## src/rtl/store_drain_queue_pkg.sv

```systemverilog
// Shared constants and types for the store drain queue.
//   ADDR_LEN / DATA_LEN : data-memory address and word widths
//   STQ_DEPTH / STQ_PTR_W : default queue depth and pointer width
//   stq_entry_t : one buffered store {addr, data}
package store_drain_queue_pkg;

  localparam int ADDR_LEN  = 32;
  localparam int DATA_LEN  = 32;

  localparam int STQ_DEPTH = 4;
  localparam int STQ_PTR_W = 2;

  typedef struct packed {
    logic [ADDR_LEN-1:0] addr;
    logic [DATA_LEN-1:0] data;
  } stq_entry_t;

endpackage

```

## src/rtl/stq_fwd_match.sv

```systemverilog
// Youngest-match search over the occupied queue entries.
//   entries : queue storage, indexed by physical slot
//   head    : slot of the oldest entry
//   count   : number of occupied entries (0..DEPTH)
//   ld_addr : load address to match (full-width compare)
//   hit     : some occupied entry matches ld_addr
//   data    : data of the youngest matching entry (0 when no hit)
module stq_fwd_match
  import store_drain_queue_pkg::*;
#(
  parameter int DEPTH = STQ_DEPTH,
  parameter int PTR_W = STQ_PTR_W
) (
  input  stq_entry_t [DEPTH-1:0] entries,
  input  logic [PTR_W-1:0]       head,
  input  logic [PTR_W:0]         count,
  input  logic [ADDR_LEN-1:0]    ld_addr,
  output logic                   hit,
  output logic [DATA_LEN-1:0]    data
);

  // Walk oldest to youngest; a later match overwrites an earlier one, so the
  // survivor is the youngest. Slot index wraps naturally at PTR_W bits.
  always_comb begin
    hit  = 1'b0;
    data = '0;
    for (int i = 0; i < DEPTH; i++) begin
      if (((PTR_W+1)'(i) < count) &&
          (entries[head + PTR_W'(i)].addr == ld_addr)) begin
        hit  = 1'b1;
        data = entries[head + PTR_W'(i)].data;
      end
    end
  end

endmodule

```

## src/rtl/store_drain_queue.sv

```systemverilog
// Committed-store buffer in front of the single-port data memory.
// Buffers stores, drains them in order whenever no load takes the port,
// and forwards queued data so loads always see the newest committed value.
//   clk, reset          : clock, async active-high reset
//   st_valid/addr/data  : store enqueue; st_full back-pressures commit
//   ld_req/ld_addr      : load request; ld_stall when not accepted
//   ld_valid/ld_data    : load response, one cycle after acceptance
//   dmem_*              : memory port (1-cycle registered read)
//   drained             : queue empty
module store_drain_queue
  import store_drain_queue_pkg::*;
#(
  parameter int DEPTH = STQ_DEPTH,
  parameter int PTR_W = STQ_PTR_W
) (
  input  logic                clk,
  input  logic                reset,
  input  logic                st_valid,
  input  logic [ADDR_LEN-1:0] st_addr,
  input  logic [DATA_LEN-1:0] st_data,
  output logic                st_full,
  input  logic                ld_req,
  input  logic [ADDR_LEN-1:0] ld_addr,
  output logic                ld_stall,
  output logic                ld_valid,
  output logic [DATA_LEN-1:0] ld_data,
  output logic [ADDR_LEN-1:0] dmem_addr,
  output logic [DATA_LEN-1:0] dmem_wdata,
  output logic                dmem_we,
  input  logic [DATA_LEN-1:0] dmem_rdata,
  output logic                drained
);

  stq_entry_t [DEPTH-1:0] entries;
  logic [PTR_W-1:0]       head;
  logic [PTR_W-1:0]       tail;
  logic [PTR_W:0]         count;

  logic                   enq;
  logic                   ld_acc;
  logic                   drain;

  logic                   q_hit;
  logic [DATA_LEN-1:0]    q_data;
  logic                   fwd_hit;
  logic [DATA_LEN-1:0]    fwd_data;
  logic                   fwd_hit_q;
  logic [DATA_LEN-1:0]    fwd_data_q;

  assign st_full = (count == (PTR_W+1)'(DEPTH));
  assign drained = (count == '0);

  // A full queue hands the port to the drain so commit can never deadlock
  // behind a stream of loads.
  assign enq      = st_valid && !st_full;
  assign ld_acc   = ld_req && !st_full;
  assign ld_stall = ld_req && st_full;
  assign drain    = !ld_acc && (count != '0);

  assign dmem_we    = drain;
  assign dmem_addr  = drain ? entries[head].addr : ld_addr;
  assign dmem_wdata = entries[head].data;

  always_ff @(posedge clk or posedge reset) begin
    if (reset) begin
      entries <= '0;
      head    <= '0;
      tail    <= '0;
      count   <= '0;
    end else begin
      if (enq) begin
        entries[tail] <= '{addr: st_addr, data: st_data};
        tail          <= tail + 1'b1;
      end
      if (drain) begin
        head <= head + 1'b1;
      end
      case ({enq, drain})
        2'b10:   count <= count + 1'b1;
        2'b01:   count <= count - 1'b1;
        default: count <= count;
      endcase
    end
  end

  stq_fwd_match #(
    .DEPTH (DEPTH),
    .PTR_W (PTR_W)
  ) u_fwd (
    .entries (entries),
    .head    (head),
    .count   (count),
    .ld_addr (ld_addr),
    .hit     (q_hit),
    .data    (q_data)
  );

  // A store entering this very cycle is younger than anything queued.
  always_comb begin
    fwd_hit  = q_hit;
    fwd_data = q_data;
    if (enq && (st_addr == ld_addr)) begin
      fwd_hit  = 1'b1;
      fwd_data = st_data;
    end
  end

  always_ff @(posedge clk or posedge reset) begin
    if (reset) begin
      ld_valid   <= 1'b0;
      fwd_hit_q  <= 1'b0;
      fwd_data_q <= '0;
    end else begin
      ld_valid  <= ld_acc;
      fwd_hit_q <= ld_acc && fwd_hit;
      if (ld_acc) begin
        fwd_data_q <= fwd_data;
      end
    end
  end

  // Held at zero between responses so the bus is quiet after reset.
  assign ld_data = !ld_valid ? '0 : (fwd_hit_q ? fwd_data_q : dmem_rdata);

  st_full_protocol : assert property (
    @(posedge clk) disable iff (reset) !(st_valid && st_full)
  ) else $error("store_drain_queue: store offered while queue full was dropped");

endmodule

```

## config.mk

```make
export PLATFORM = asap7
export DESIGN_NAME = store_drain_queue
export DESIGN_NICKNAME = d
export VERILOG_FILES = /design/src/rtl/store_drain_queue_pkg.sv /design/src/rtl/stq_fwd_match.sv /design/src/rtl/store_drain_queue.sv
export SDC_FILE = /design/constraint.sdc
export NUM_CORES = 1
export LEC_CHECK = 0
export BUFFER_PORTS_ARGS = -buffer_cell BUFx4_ASAP7_75t_R
export CORE_ASPECT_RATIO = 0.75
export CORE_MARGIN = 3
export CORE_UTILIZATION = 30
export CORNER = BC
export CTS_CLUSTER_SIZE = 14
export DETAILED_ROUTE_END_ITERATION = 10
export PLACE_DENSITY = 0.46
export REMOVE_ABC_BUFFERS = 1
export SYNTH_ARGS = -nofsm -noshare
export SYNTH_HDL_FRONTEND = slang
export SYNTH_SLANG_ARGS = --single-unit
```

## constraint.sdc

```tcl
# times in ps, capacitances in fF
create_clock -name clk -period 726 [get_ports clk]
set_clock_uncertainty 15 [all_clocks]
set_input_delay 36.3 -clock clk [delete_from_list [all_inputs] [get_ports clk]]
set_output_delay 36.3 -clock clk [all_outputs]
set_load 3 [all_outputs]
```

==> results by group, run 1 <==
Cells and area
  • Net count, final: 3,839
  • Diodes inserted: 0
  • Final design utilization: 0.346
  • Area grow syn2layout: 13.9%
  • Fin cells: 3,994
  • Ratio of cells with drive above 1 in the final layout: 0.417

Placed design
  • Dpl hpwl: about 11 mm
  • Routability cong.: 0.636
  • Port bufs: 232
  • Placed Cells: approximately 3,700

Synth
  • Synth async-reset ratio: 1.00
  • Post-synthesis compound-gate area fraction: 0.360
  • Avg Synthesized Cell Area: between 0.1 and 0.15 sq um
  • Xor/xnor share of the synthesized area: 0.0451
  • Synth Register Bits: 297
  • Synth Flop Type: DFFASRHQNx1
  • Simple-gate share of the synthesized area: 0.230
  • YS warnings: 1
  • Synth unique cells: 43
  • Cells after synthesis: 3,135
  • Sequential area share after synthesis: 0.285
  • Largest family of logic cells by synthesized area: compound AO/OA/AOI/OAI gates
  • Adder-cell area share of the yosys netlist: 0
  • Synth Cell Area: a little under 400 sq um

Floorplan
  • Initial Util: 0.304
  • Full die area: around 1800 sq um
  • Core Region: 1300 sq um
  • Die H: roughly 37 microns
  • # IOs: between 200 and 250
  • FP Rows: 115
  • Die width: 47.9 microns

Worst setup path
  • Peak per-stage delay on the critical path: between 90 and 100 ps
  • WS Path Type: reg2reg
  • Crit. End Element: flop
  • Crit-path cells: BUFx6f > BUFx16f > NAND2x1 > OA211x2 > AO21x1 > XNOR2x2 > OR5x1 > OR3x1 > OR5x1 > BUFx3 > AOI221x1 > OA21x2
  • CP max stage cell: OR5x1
  • Most frequent CP cell: OR5x1
  • WP data arrival: roughly 630 ps
  • Worst Setup Start Kind: flop
  • Worst Path Required: 768 ps
  • Reg2reg path depth: 12
  • Worst-path fanout max: between 90 and 100

Timing
  • Final slew viol count: 0
  • Min Hold Slack: roughly 6.4 ps
  • Relative slew slack: 0.146
  • Max Clock Freq: 1.71 GHz
  • Setup TNS: 0 ps
  • # setup viols final: 0
  • Tmin final: 586 ps
  • Worst slew pin tran: 273 ps
  • Final worst path period share: 0.807
  • RSZ-0062 raised after global routing: false
  • Final hold viol count: 0

Global route
  • Gr ovfl total: 0
  • Pin count of the biggest net entering global routing: ~160
  • Vias in the first global route: about 28,000
  • Tot GR Track Use: 0.0939
  • First-pass GRT wire length: 20.4 mm

Min path
  • Hold Crit Depth: 5
  • Hold Path Class: in2reg

Clocking
  • Clock Sinks: 297
  • H-tree levels: 1
  • Post-CTS Setup Inserts: 0
  • Num CTS Buffers: 25
  • Worst-path clk slew: 16 ps
  • Worst skew pair latency: about 79 ps
  • Worst-case clock buffer depth: 3
  • Root buf cell: BUFx8
  • CTS tree: built

Detailed routing
  • Detail Route Antenna Nets: 0
  • # DRC: 0
  • Wirelength per Cell: 3.72 microns
  • Routed wl M3: 6.36 mm
  • 1st-pass router iterations: 4
  • Detailed-route via count: approximately 35,000
  • Iter 0 DRT Violations: 894
  • Total Wirelength: 14.9 mm
  • M4 WL: 1.45 mm
  • Vias per cell: 8.65
  • M2 Wirelength: ~6.4 mm

Power and ir drop
  • Leak: 252 nW
  • VDD IR-drop max: 8.42 mV
  • Final Power: 6.48 mW
  • Pwr dens: 14,400 nW/um^2

Status
  • Status: finished, final reports clean

Job
  • Max-capacitance violation count: 0
==> synthesized netlist by cell type, types with 12 or more instances <==
| master | instances | area share |
|---|---|---|
| NAND2x1 | 415 | 0.092 |
| OA21x2 | 402 | 0.10 |
| AO21x1 | 312 | 0.069 |
| DFFASRHQNx1 | 297 | 0.29 |
| BUFx2 | 267 | 0.049 |
| AND2x2 | 224 | 0.050 |
| INVx1 | 163 | 0.018 |
| OA211x2 | 162 | 0.048 |
| AOI21x1 | 149 | 0.044 |
| XNOR2x2 | 107 | 0.043 |
| NOR2x1 | 82 | 0.018 |
| OR5x1 | 57 | 0.017 |
| AND4x1 | 55 | 0.014 |
| AO221x1 | 46 | 0.017 |
| AND5x1 | 43 | 0.013 |
| AOI22x1 | 42 | 0.016 |
| AND3x1 | 37 | 0.0082 |
| AOI221x1 | 33 | 0.017 |
| OAI21x1 | 27 | 0.0080 |
| OR2x2 | 25 | 0.0055 |
| AO22x1 | 23 | 0.0076 |
| BUFx3 | 22 | 0.0049 |
| OR3x1 | 22 | 0.0049 |
| OAI22x1 | 21 | 0.0078 |
| AO32x1 | 18 | 0.0053 |
| AO211x2 | 13 | 0.0077 |
| OR4x1 | 12 | 0.0031 |
==> per-stage QoR <==
stage                     instance area (sq um)  worst slack (ps)
after floorplan                             384             -2313
after global placement                      421               172
after detailed placement                    421               169
after CTS                                   449               162
after global routing                        450               152
final                                       450               140
==> power by group <==
group	total, mW	switching (mW)	internal, mW
registers	1.35	0.316	1.04
logic	4.59	2.36	2.22
clock network	0.544	0.245	0.299
total	6.48	2.92	3.56
==> worst max-delay path: cells and delay by family, from the launching register on <==
family                    cells  cell delay, ps
buffers and inverters         3             119
and+or+nand+nor               4             185
xor gates and xnor gates      1              26
DFF                           1              59
AOI/OAI and AO/OA             4              73
==> cell families after synthesis <==
logic type,after synthesis
buffers and inverters,470
other,1
xor gates and xnor gates,111
DFF,297
and+or+nand+nor,985
AOI/OAI and AO/OA,1271
==> routing by layer <==
layer | track usage | part of all wire
M6 | 0 | 0.000067
M2 | 0.236 | 0.43
M3 | 0.168 | 0.43
M5 | 0.0227 | 0.041
M4 | 0.0334 | 0.098
M7 | 0 | 0
==> worst paths after layout <==
check | start | to | slack [ps]
max in group asynchronous | reset | fwd_data_q[24] | 539
min | st_data[28] | entries[28] | 6
min in group asynchronous | reset | entries[180] | 15
max | head[0] | fwd_data_q[28] | 140
max reg2reg | head[0] | fwd_data_q[28] | 140
min reg2reg | entries[114] | entries[114] | 32
==> timing repair <==
action | CTS | global route
endpoints found under the setup margin | 0 | 0
resized for setup | 0 | 0
endpoints found under the hold margin | 345 | 2
hold buffers | 277 | 1
==> layout by cell type (no fill, tap or decap), types with 42 or more instances in the layout <==
cell type    count
AOI22x1         42
AND2x2         224
AND5x1          42
XNOR2x2        107
OA211x2        162
AO21x1         312
NAND2x1        412
AOI21x1        149
NOR2x1          82
INVx1          160
BUFx4          232
OR5x1           57
BUFx2          278
DFFASRHQNx1    297
TIEHIx1        297
AND4x1          55
OA21x2         402
AO221x1         46
==> layout make-up <==
type                    count  area (sq um)
multi-input cells        2367           251
well taps                 288          8.40
clock buffers              25          7.58
flip-flops and latches    297           113
repair buffers            555          49.2
clock inverters             1         0.321
inverters                 164          7.29
fillers                  6610           850
tie cells                 297          13.0
==> registers in the layout, indices dropped and copies added, names as in the netlist <==
signal and cells:
count 3, entries 256, fwd_data_q 32, fwd_hit_q 1, head 2, ld_valid 1, tail 2
(Power assumes the default switching activity.)
==> run 2: changes to the inputs <==
Settings changed: ABC_AREA set to 1, PLACE_DENSITY 0.46 to 0.47.
Clock period 726 ps to 485 ps, I/O delays scaled along.
==> run 2 against run 1 <==
Against the previous run: die area is 7.8% higher; largest cell class unchanged; sequential power rose by 47%; non-clock buffer count grew 133; worst hold slack lost 0.74 ps; synthesized area increased by 9.1%; flip-flop and latch count did not move; routed wire length down 5.6%; via count rose by 2.6%; clock-buffer cell count rose by 1; global-route usage fell by 1.0 points; maximum frequency rose by 29%.
==> results by group, run 2 <==
Status
  • Status: finished, final reports clean (unchanged)

Placed design
  • DP Area: 465 sq um (was 421 sq um)
  • Port bufs: 232 (unchanged)
  • Dpl hpwl: 10.6 mm (was 10.5 mm)
  • Routability cong.: 0.604 (was 0.636)

Clocking
  • H-tree levels: 1 (unchanged)
  • Worst skew pair latency: 75 ps (was 79 ps)
  • Root buf cell: BUFx16f (was BUFx8)
  • Post-CTS Setup Inserts: 0 (unchanged)
  • Post_cts resized: 0 (unchanged)
  • Clock Sinks: 297 (unchanged)
  • Num CTS Buffers: 25 (unchanged)
  • CTS tree: built (unchanged)
  • Worst-case clock buffer depth: 3 (unchanged)
  • Worst-path clk slew: 12 ps (was 16 ps)

Synth
  • Post-synth top area share: 0.261 (was 0.285)
  • Synth unique cells: 39 (was 43)
  • Top-count cell post-synth: NOR2x1 (was NAND2x1)
  • YS warnings: 1 (unchanged)
  • Post-synthesis compound-gate area fraction: 0.283 (was 0.360)
  • Synth async-reset ratio: 1.00 (unchanged)
  • Simple-gate share of the synthesized area: 0.349 (was 0.230)
  • Adder-cell area share of the yosys netlist: 0 (unchanged)
  • Synth Cell Area: 431 sq um (was 395 sq um)
  • Synth Register Bits: 297 (unchanged)
  • Synth Flop Type: DFFASRHQNx1 (unchanged)
  • Yosys top cell by area: DFFASRHQNx1 (unchanged)
  • Sequential area share after synthesis: 0.261 (was 0.285)
  • Largest family of logic cells by synthesized area: simple AND/OR/NAND/NOR gates (was compound AO/OA/AOI/OAI gates)
  • Cells after synthesis: 3,732 (was 3,135)
  • Commonest cells in the netlist: NOR2x1 (698), AO21x1 (513), NAND2x1 (511), DFFASRHQNx1 (297), INVx1 (289) (was NAND2x1 (415), OA21x2 (402), AO21x1 (312), DFFASRHQNx1 (297), BUFx2 (267))
  • Largest cells by area after synthesis: DFFASRHQNx1 (26%), NOR2x1 (14%), AO21x1 (10%), NAND2x1 (10%), AOI21x1 (6.9%) (was DFFASRHQNx1 (29%), OA21x2 (10%), NAND2x1 (9.2%), AO21x1 (6.9%), AND2x2 (5.0%))
  • Avg Synthesized Cell Area: 0.115 sq um (was 0.126 sq um)
  • Xor/xnor share of the synthesized area: 0.0220 (was 0.0451)

Cells and area
  • Area of the multi-input gates: 282 sq um (was 251 sq um)
  • Design area: 501 sq um (was 450 sq um)
  • Commonest non-fill, non-tap cell in the layout: NOR2x1 (was NAND2x1)
  • Largest registers: entries x256, fwd_data_q x32, count x3 (unchanged)
  • Final design utilization: 0.354 (was 0.346)
  • Number of flip-flops in the largest register: 256 (unchanged)
  • Diodes inserted: 0 (unchanged)
  • Area grow syn2layout: 16.4% (was 13.9%)
  • Ratio of cells with drive above 1 in the final layout: 0.262 (was 0.417)
  • Filler instances: 7,427 (was 6,610)
  • Most flops, register: entries (unchanged)
  • Seq. cell area: 113 sq um (unchanged)
  • Net count, final: 4,595 (was 3,839)
  • Commonest non-fill, non-tap cells in the layout: NOR2x1 (698), AO21x1 (513), NAND2x1 (509) (was NAND2x1 (412), OA21x2 (402), AO21x1 (312))

Floorplan
  • Initial Util: 0.304 (about the same)
  • Core Region: 1420 sq um (was 1300 sq um)
  • Full die area: 1930 sq um (was 1790 sq um)
  • # IOs: 233 (unchanged)
  • Die H: 38.8 microns (was 37.4 microns)
  • FP Rows: 120 (was 115)
  • Die width: 49.8 microns (was 47.9 microns)

Job
  • Max-capacitance violation count: 0 (unchanged)

Timing
  • RSZ-0062 raised after global routing: false (unchanged)
  • Worst slew pin tran: 236 ps (was 273 ps)
  • Final slew viol count: 0 (unchanged)
  • Setup TNS: 0 ps (unchanged)
  • Max Clock Freq: 2.20 GHz (was 1.71 GHz)
  • Tmin final: 454 ps (was 586 ps)
  • Relative slew slack: 0.264 (was 0.146)
  • # setup viols final: 0 (unchanged)
  • Min Hold Slack: 5.67 ps (was 6.40 ps)
  • Final worst path period share: 0.936 (was 0.807)
  • Final hold viol count: 0 (unchanged)

Global route
  • First-pass GRT wire length: 20.0 mm (was 20.4 mm)
  • Vias in the first global route: 30,800 (was 28,500)
  • Gr ovfl total: 0 (unchanged)
  • Tot GR Track Use: 0.0837 (was 0.0939)
  • Pin count of the biggest net entering global routing: 73 (was 157)

Worst setup path
  • WP data arrival: 500 ps (was 628 ps)
  • Worst Path Required: 530 ps (was 768 ps)
  • WS Path Type: reg2reg (unchanged)
  • Worst Setup Start Kind: flop (unchanged)
  • Worst-path fanout max: 58 (was 95)
  • Crit. End Element: flop (unchanged)

Detailed routing
  • 1st-pass router iterations: 4 (unchanged)
  • # DRC: 0 (unchanged)
  • Wirelength per Cell: 2.95 microns (was 3.72 microns)
  • M4 WL: 1.01 mm (was 1.45 mm)
  • Total Wirelength: 14.0 mm (was 14.9 mm)
  • Detailed-route via count: 35,400 (was 34,600)
  • M2 Wirelength: 6.16 mm (was 6.44 mm)
  • Iter 0 DRT Violations: 553 (was 894)
  • Routed wl M3: 6.32 mm (was 6.36 mm)
  • Vias per cell: 7.44 (was 8.65)
  • Detail Route Antenna Nets: 0 (unchanged)

Power and ir drop
  • Pwr dens: 22,600 nW/um^2 (was 14,400 nW/um^2)
  • Final Power: 11.3 mW (was 6.48 mW)
  • Leak: 280 nW (was 252 nW)
  • VDD IR-drop max: 6.73 mV (was 8.42 mV)

Min path
  • Hold Path Class: in2reg (unchanged)
==> run 2: cell types whose count changed after synthesis, moves of 52 or more <==
cell and delta:
INVx1 +126, NOR2x1 +616, AOI21x1 +104, OR5x1 -52, OAI21x1 +223, NAND2x1 +96, XNOR2x2 -92, OA21x2 -238
AND4x1 -52, AO21x1 +201, OA211x2 -162, BUFx2 -65, NOR3x1 +76
==> run 2: routing by layer <==
| layer | up-vias | part of all wire | GRT usage |
|---|---|---|---|
| M4 | 261 | 0.072 | 0.0170 |
| M5 | 2 | 0.039 | 0.0198 |
| M7 | - | 0 | 0 |
| M1 | 13200 | - | - |
| M6 | 0 | 0 | 0 |
| M2 | 20400 | 0.44 | 0.212 |
| M3 | 1627 | 0.45 | 0.159 |
==> run 2: area by class of cell <==
type / count / share of cell area
clock buffers: 26 / 0.0213
clock inverters: 3 / 0.000640
inverters: 291 / 0.0257
multi-input cells: 2863 / 0.563
flip-flops and latches: 297 / 0.225
well taps: 301 / 0.0175
tie cells: 297 / 0.0259
repair buffers: 688 / 0.121
==> run 2: cell families after synthesis <==
group	Yosys count
buffers and inverters	571
DFF	297
AOI/OAI and AO/OA	1192
xor gates and xnor gates	59
and+or+nand+nor	1612
other	1
==> run 2: worst max-delay path, stage by stage, from the launching register on <==
cell and delay [ps]:
DFFASRHQNx1 62, BUFx6f 36, BUFx3 45, AOI21x1 31, OAI21x1 13, NAND2x1 12, NOR2x1 11, NAND2x1 11
NOR2x1 15, NAND3x2 17, BUFx6f 24, NOR3x1 20, NOR2x1 12, OAI21x1 9, NAND2x1 10, AOI21x1 7
==> run 2: power breakdown <==
group | internal [mW] | total [mW] | leakage [nW] | switching (mW)
Sequential | 1.51 | 1.99 | 34.4 | 0.478
Combinational | 3.48 | 8.29 | 234 | 4.80
Clock | 0.672 | 1.06 | 11.3 | 0.385
Total | 5.67 | 11.3 | 280 | 5.67
==> run 2: final timing paths <==
path | cells past startpoint | endpoint | slack (ps) | startpoint
setup reg to reg | 15 | fwd_data_q[6] | 31 | head[1]
setup / recovery | 15 | fwd_data_q[6] | 31 | head[1]
min in group asynchronous | 6 | entries[238] | 9 | reset
hold / removal | 6 | entries[118] | 6 | st_addr[22]
hold reg to reg | 3 | fwd_data_q[10] | 33 | fwd_data_q[10]
max in group asynchronous | 7 | fwd_data_q[28] | 331 | reset
==> run 2: repair_timing <==
action,in CTS,in global routing
endpoints found under the hold margin,335,0
endpoints found under the setup margin,0,0
hold buffers,352,0
==> run 2: per-stage QoR <==
step,instances,worst slack (ps)
floorplan,3748,-1553
global placement,4385,65.4
detailed placement,4385,62.7
CTS,4766,45.2
global route,4766,19.0
finish,4766,30.8
==> run 3: changes to the inputs <==
Settings changed: ABC_CLOCK_PERIOD_IN_PS set to 490, PLACE_DENSITY 0.47 to 0.46.
Clock period 485 ps to 490 ps, I/O delays scaled along.
==> run 3 against run 2 <==
Against the previous run: the run now ends with slew limit unresolved; clock-buffer cell count shrank 1; routed wire length shrank 1.0%; final cell count shrank 0.31%; setup slack lost 15 ps; flip-flop and latch count is the same; via count shrank 1.4%; critical endpoint is now fwd_data_q[9].
==> results by group, run 3 (same netlist as run 2, synthesis figures left out) <==
Cells and area
  • Fin cells: 4,751 (was 4,766)
  • Diodes inserted: 0 (unchanged)
  • Filler instances: 7,411 (was 7,427)
  • Largest registers: entries x256, fwd_data_q x32, count x3 (unchanged)
  • Ratio of cells with drive above 1 in the final layout: 0.260 (was 0.262)
  • Number of flip-flops in the largest register: 256 (unchanged)
  • Commonest non-fill, non-tap cell in the layout: NOR2x1 (unchanged)
  • Most flops, register: entries (unchanged)
  • Area grow syn2layout: 16.3% (was 16.4%)
  • Net count, final: 4,582 (was 4,595)
  • Commonest non-fill, non-tap cells in the layout: NOR2x1 (698), AO21x1 (513), NAND2x1 (509) (unchanged)

Min path
  • Hold Path Class: in2reg (unchanged)

Worst setup path
  • Crit path capture: fwd_data_q[9] (was fwd_data_q[6])
  • WS Path Type: reg2reg (unchanged)
  • R2R setup slack: 16 ps (was 31 ps)
  • Worst-path fanout max: 131 (was 58)
  • Launch point of the worst path: head[1] (unchanged)
  • Crit. End Element: flop (unchanged)
  • Reg2reg path depth: 13 (was 15)
  • Worst Setup Start Kind: flop (unchanged)
  • WP data arrival: 513 ps (was 500 ps)
  • Worst Path Required: 529 ps (was 530 ps)
  • R2r startpoint: head[1] (unchanged)
  • Worst R2R End: fwd_data_q[9] (was fwd_data_q[6])

Detailed routing
  • Wirelength per Cell: 2.92 microns (was 2.95 microns)
  • # DRC: 0 (unchanged)
  • Total Wirelength: 13.9 mm (was 14.0 mm)
  • Detail Route Antenna Nets: 0 (unchanged)
  • Detailed-route via count: 34,900 (was 35,400)
  • 1st-pass router iterations: 4 (unchanged)
  • Vias per cell: 7.36 (was 7.44)
  • Iter 0 DRT Violations: 438 (was 553)

Timing
  • RSZ-0062 raised after global routing: false (unchanged)
  • Max Clock Freq: 2.11 GHz (was 2.20 GHz)
  • Setup ws final: 16.2 ps (was 30.8 ps)
  • Final slew viol count: 5 (was 0)
  • Final hold viol count: 0 (unchanged)
  • Relative slew slack: -0.00570 (was 0.264)
  • Tmin final: 474 ps (was 454 ps)
  • Worst slew pin tran: 322 ps (was 236 ps)
  • # setup viols final: 0 (unchanged)
  • Final worst path period share: 0.967 (was 0.936)

Floorplan
  • Die H: 38.8 microns (unchanged)
  • Initial Util: 0.304 (unchanged)
  • # IOs: 233 (unchanged)
  • Core Region: 1420 sq um (unchanged)
  • FP Rows: 120 (unchanged)
  • Full die area: 1930 sq um (unchanged)
  • Die width: 49.8 microns (unchanged)

Clocking
  • CTS tree: built (unchanged)
  • Worst-path clk slew: 11 ps (was 12 ps)
  • Worst skew pair latency: 70 ps (was 75 ps)
  • Num CTS Buffers: 25 (unchanged)
  • Root buf cell: BUFx16f (unchanged)
  • Clock Sinks: 297 (unchanged)
  • Worst-case clock buffer depth: 3 (unchanged)
  • H-tree levels: 1 (unchanged)

Placed design
  • Dpl hpwl: 10.3 mm (was 10.6 mm)
  • Placed Cells: 4,371 (was 4,385)
  • Setup WS pre-CTS: 62.8 ps (was 62.7 ps)
  • Port bufs: 232 (unchanged)
  • Routability cong.: 0.592 (was 0.604)

Global route
  • Vias in the first global route: 30,200 (was 30,800)
  • First-pass GRT wire length: 19.8 mm (was 20.0 mm)
  • Tot GR Track Use: 0.0832 (was 0.0837)
  • Pin count of the biggest net entering global routing: 132 (was 73)
  • Gr ovfl total: 0 (unchanged)

Power and ir drop
  • VDD IR-drop max: 6.67 mV (was 6.73 mV)
  • Leak: 279 nW (was 280 nW)
  • Pwr dens: 22,400 nW/um^2 (was 22,600 nW/um^2)

Status
  • Failing checks: slew limit
  • Status: finished with violations (was finished, final reports clean)

Job
  • Max-capacitance violation count: 0 (unchanged)
[run 3: cell types whose count changed in the layout (fill, tap and decap cells not counted), sizes merged]
cell     change
INV          -3
BUF         -14
CKINVDC      +2
[run 3: worst min path at each step]
stage,endpoint,from,cells past startpoint
6_report,entries[232],st_addr[8],5
5_1_grt,entries[111],st_addr[15],5
4_1_cts,entries[111],st_addr[15],5
3_5_place_dp,entries[222],st_data[30],2
3_3_place_gp,entries[211],st_data[19],2
2_1_floorplan,entries[103],st_addr[7],1
[run 3: per-stage QoR]
stage               hold WS, ps  utilization  TNS (ps)  area (sq um)  power, mW
floorplan                  12.4            -   -164378           420       8.33
detailed placement         32.6        0.328         0           464       9.95
global placement           32.5        0.328         0           464       9.95
finish                     8.30        0.354         0           501       11.2
CTS                      0.0210        0.354         0           501       11.2
global route               2.00        0.354         0           501       11.7
[run 3: per-layer routing]
layer | wire length (microns) | vias up | GRT usage
M1 | - | 13200 | -
M6 | 0 | 0 | 0
M7 | 0 | - | 0
M2 | 6080 | 20000 | 0.208
M3 | 6200 | 1500 | 0.156
M4 | 990 | 275 | 0.0182
M5 | 620 | 2 | 0.0224
[run 3: final cells by class]
type / instances / area (sq um) / area share
inverters: 291 / 12.9 / 0.0258
tie cells: 297 / 13.0 / 0.0259
repair buffers: 675 / 60.0 / 0.120
clock buffers: 25 / 10.6 / 0.0211
multi-input cells: 2863 / 282 / 0.564
flip-flops and latches: 297 / 113 / 0.225
clock inverters: 2 / 0.758 / 0.00151
well taps: 301 / 8.78 / 0.0175
[run 3: worst max-delay path, stage by stage (launching register included)]
cell         delay (ps)
DFFASRHQNx1          50
BUFx24               35
NAND3x1              71
AOI21x1              15
NOR2x1               16
NAND2x1              11
NOR3x1               15
NAND3x2              18
BUFx6f               25
NOR3x1               17
NOR2x1               12
OAI21x1              12
NAND2x1               8
AOI21x1               9
[run 3: power by group]
| part | total, mW | internal (mW) | switching, mW |
|---|---|---|---|
| logic | 8.19 | 3.47 | 4.72 |
| registers | 1.96 | 1.50 | 0.468 |
| clock network | 1.06 | 0.665 | 0.391 |
| total | 11.2 | 5.63 | 5.58 |
[run 3: repair_timing]
item,in CTS,in global routing
endpoints found under the hold margin,336,3
hold buffers,352,1
setup buffers,0,0
resized for setup,0,0
setup endpoints to repair,0,0
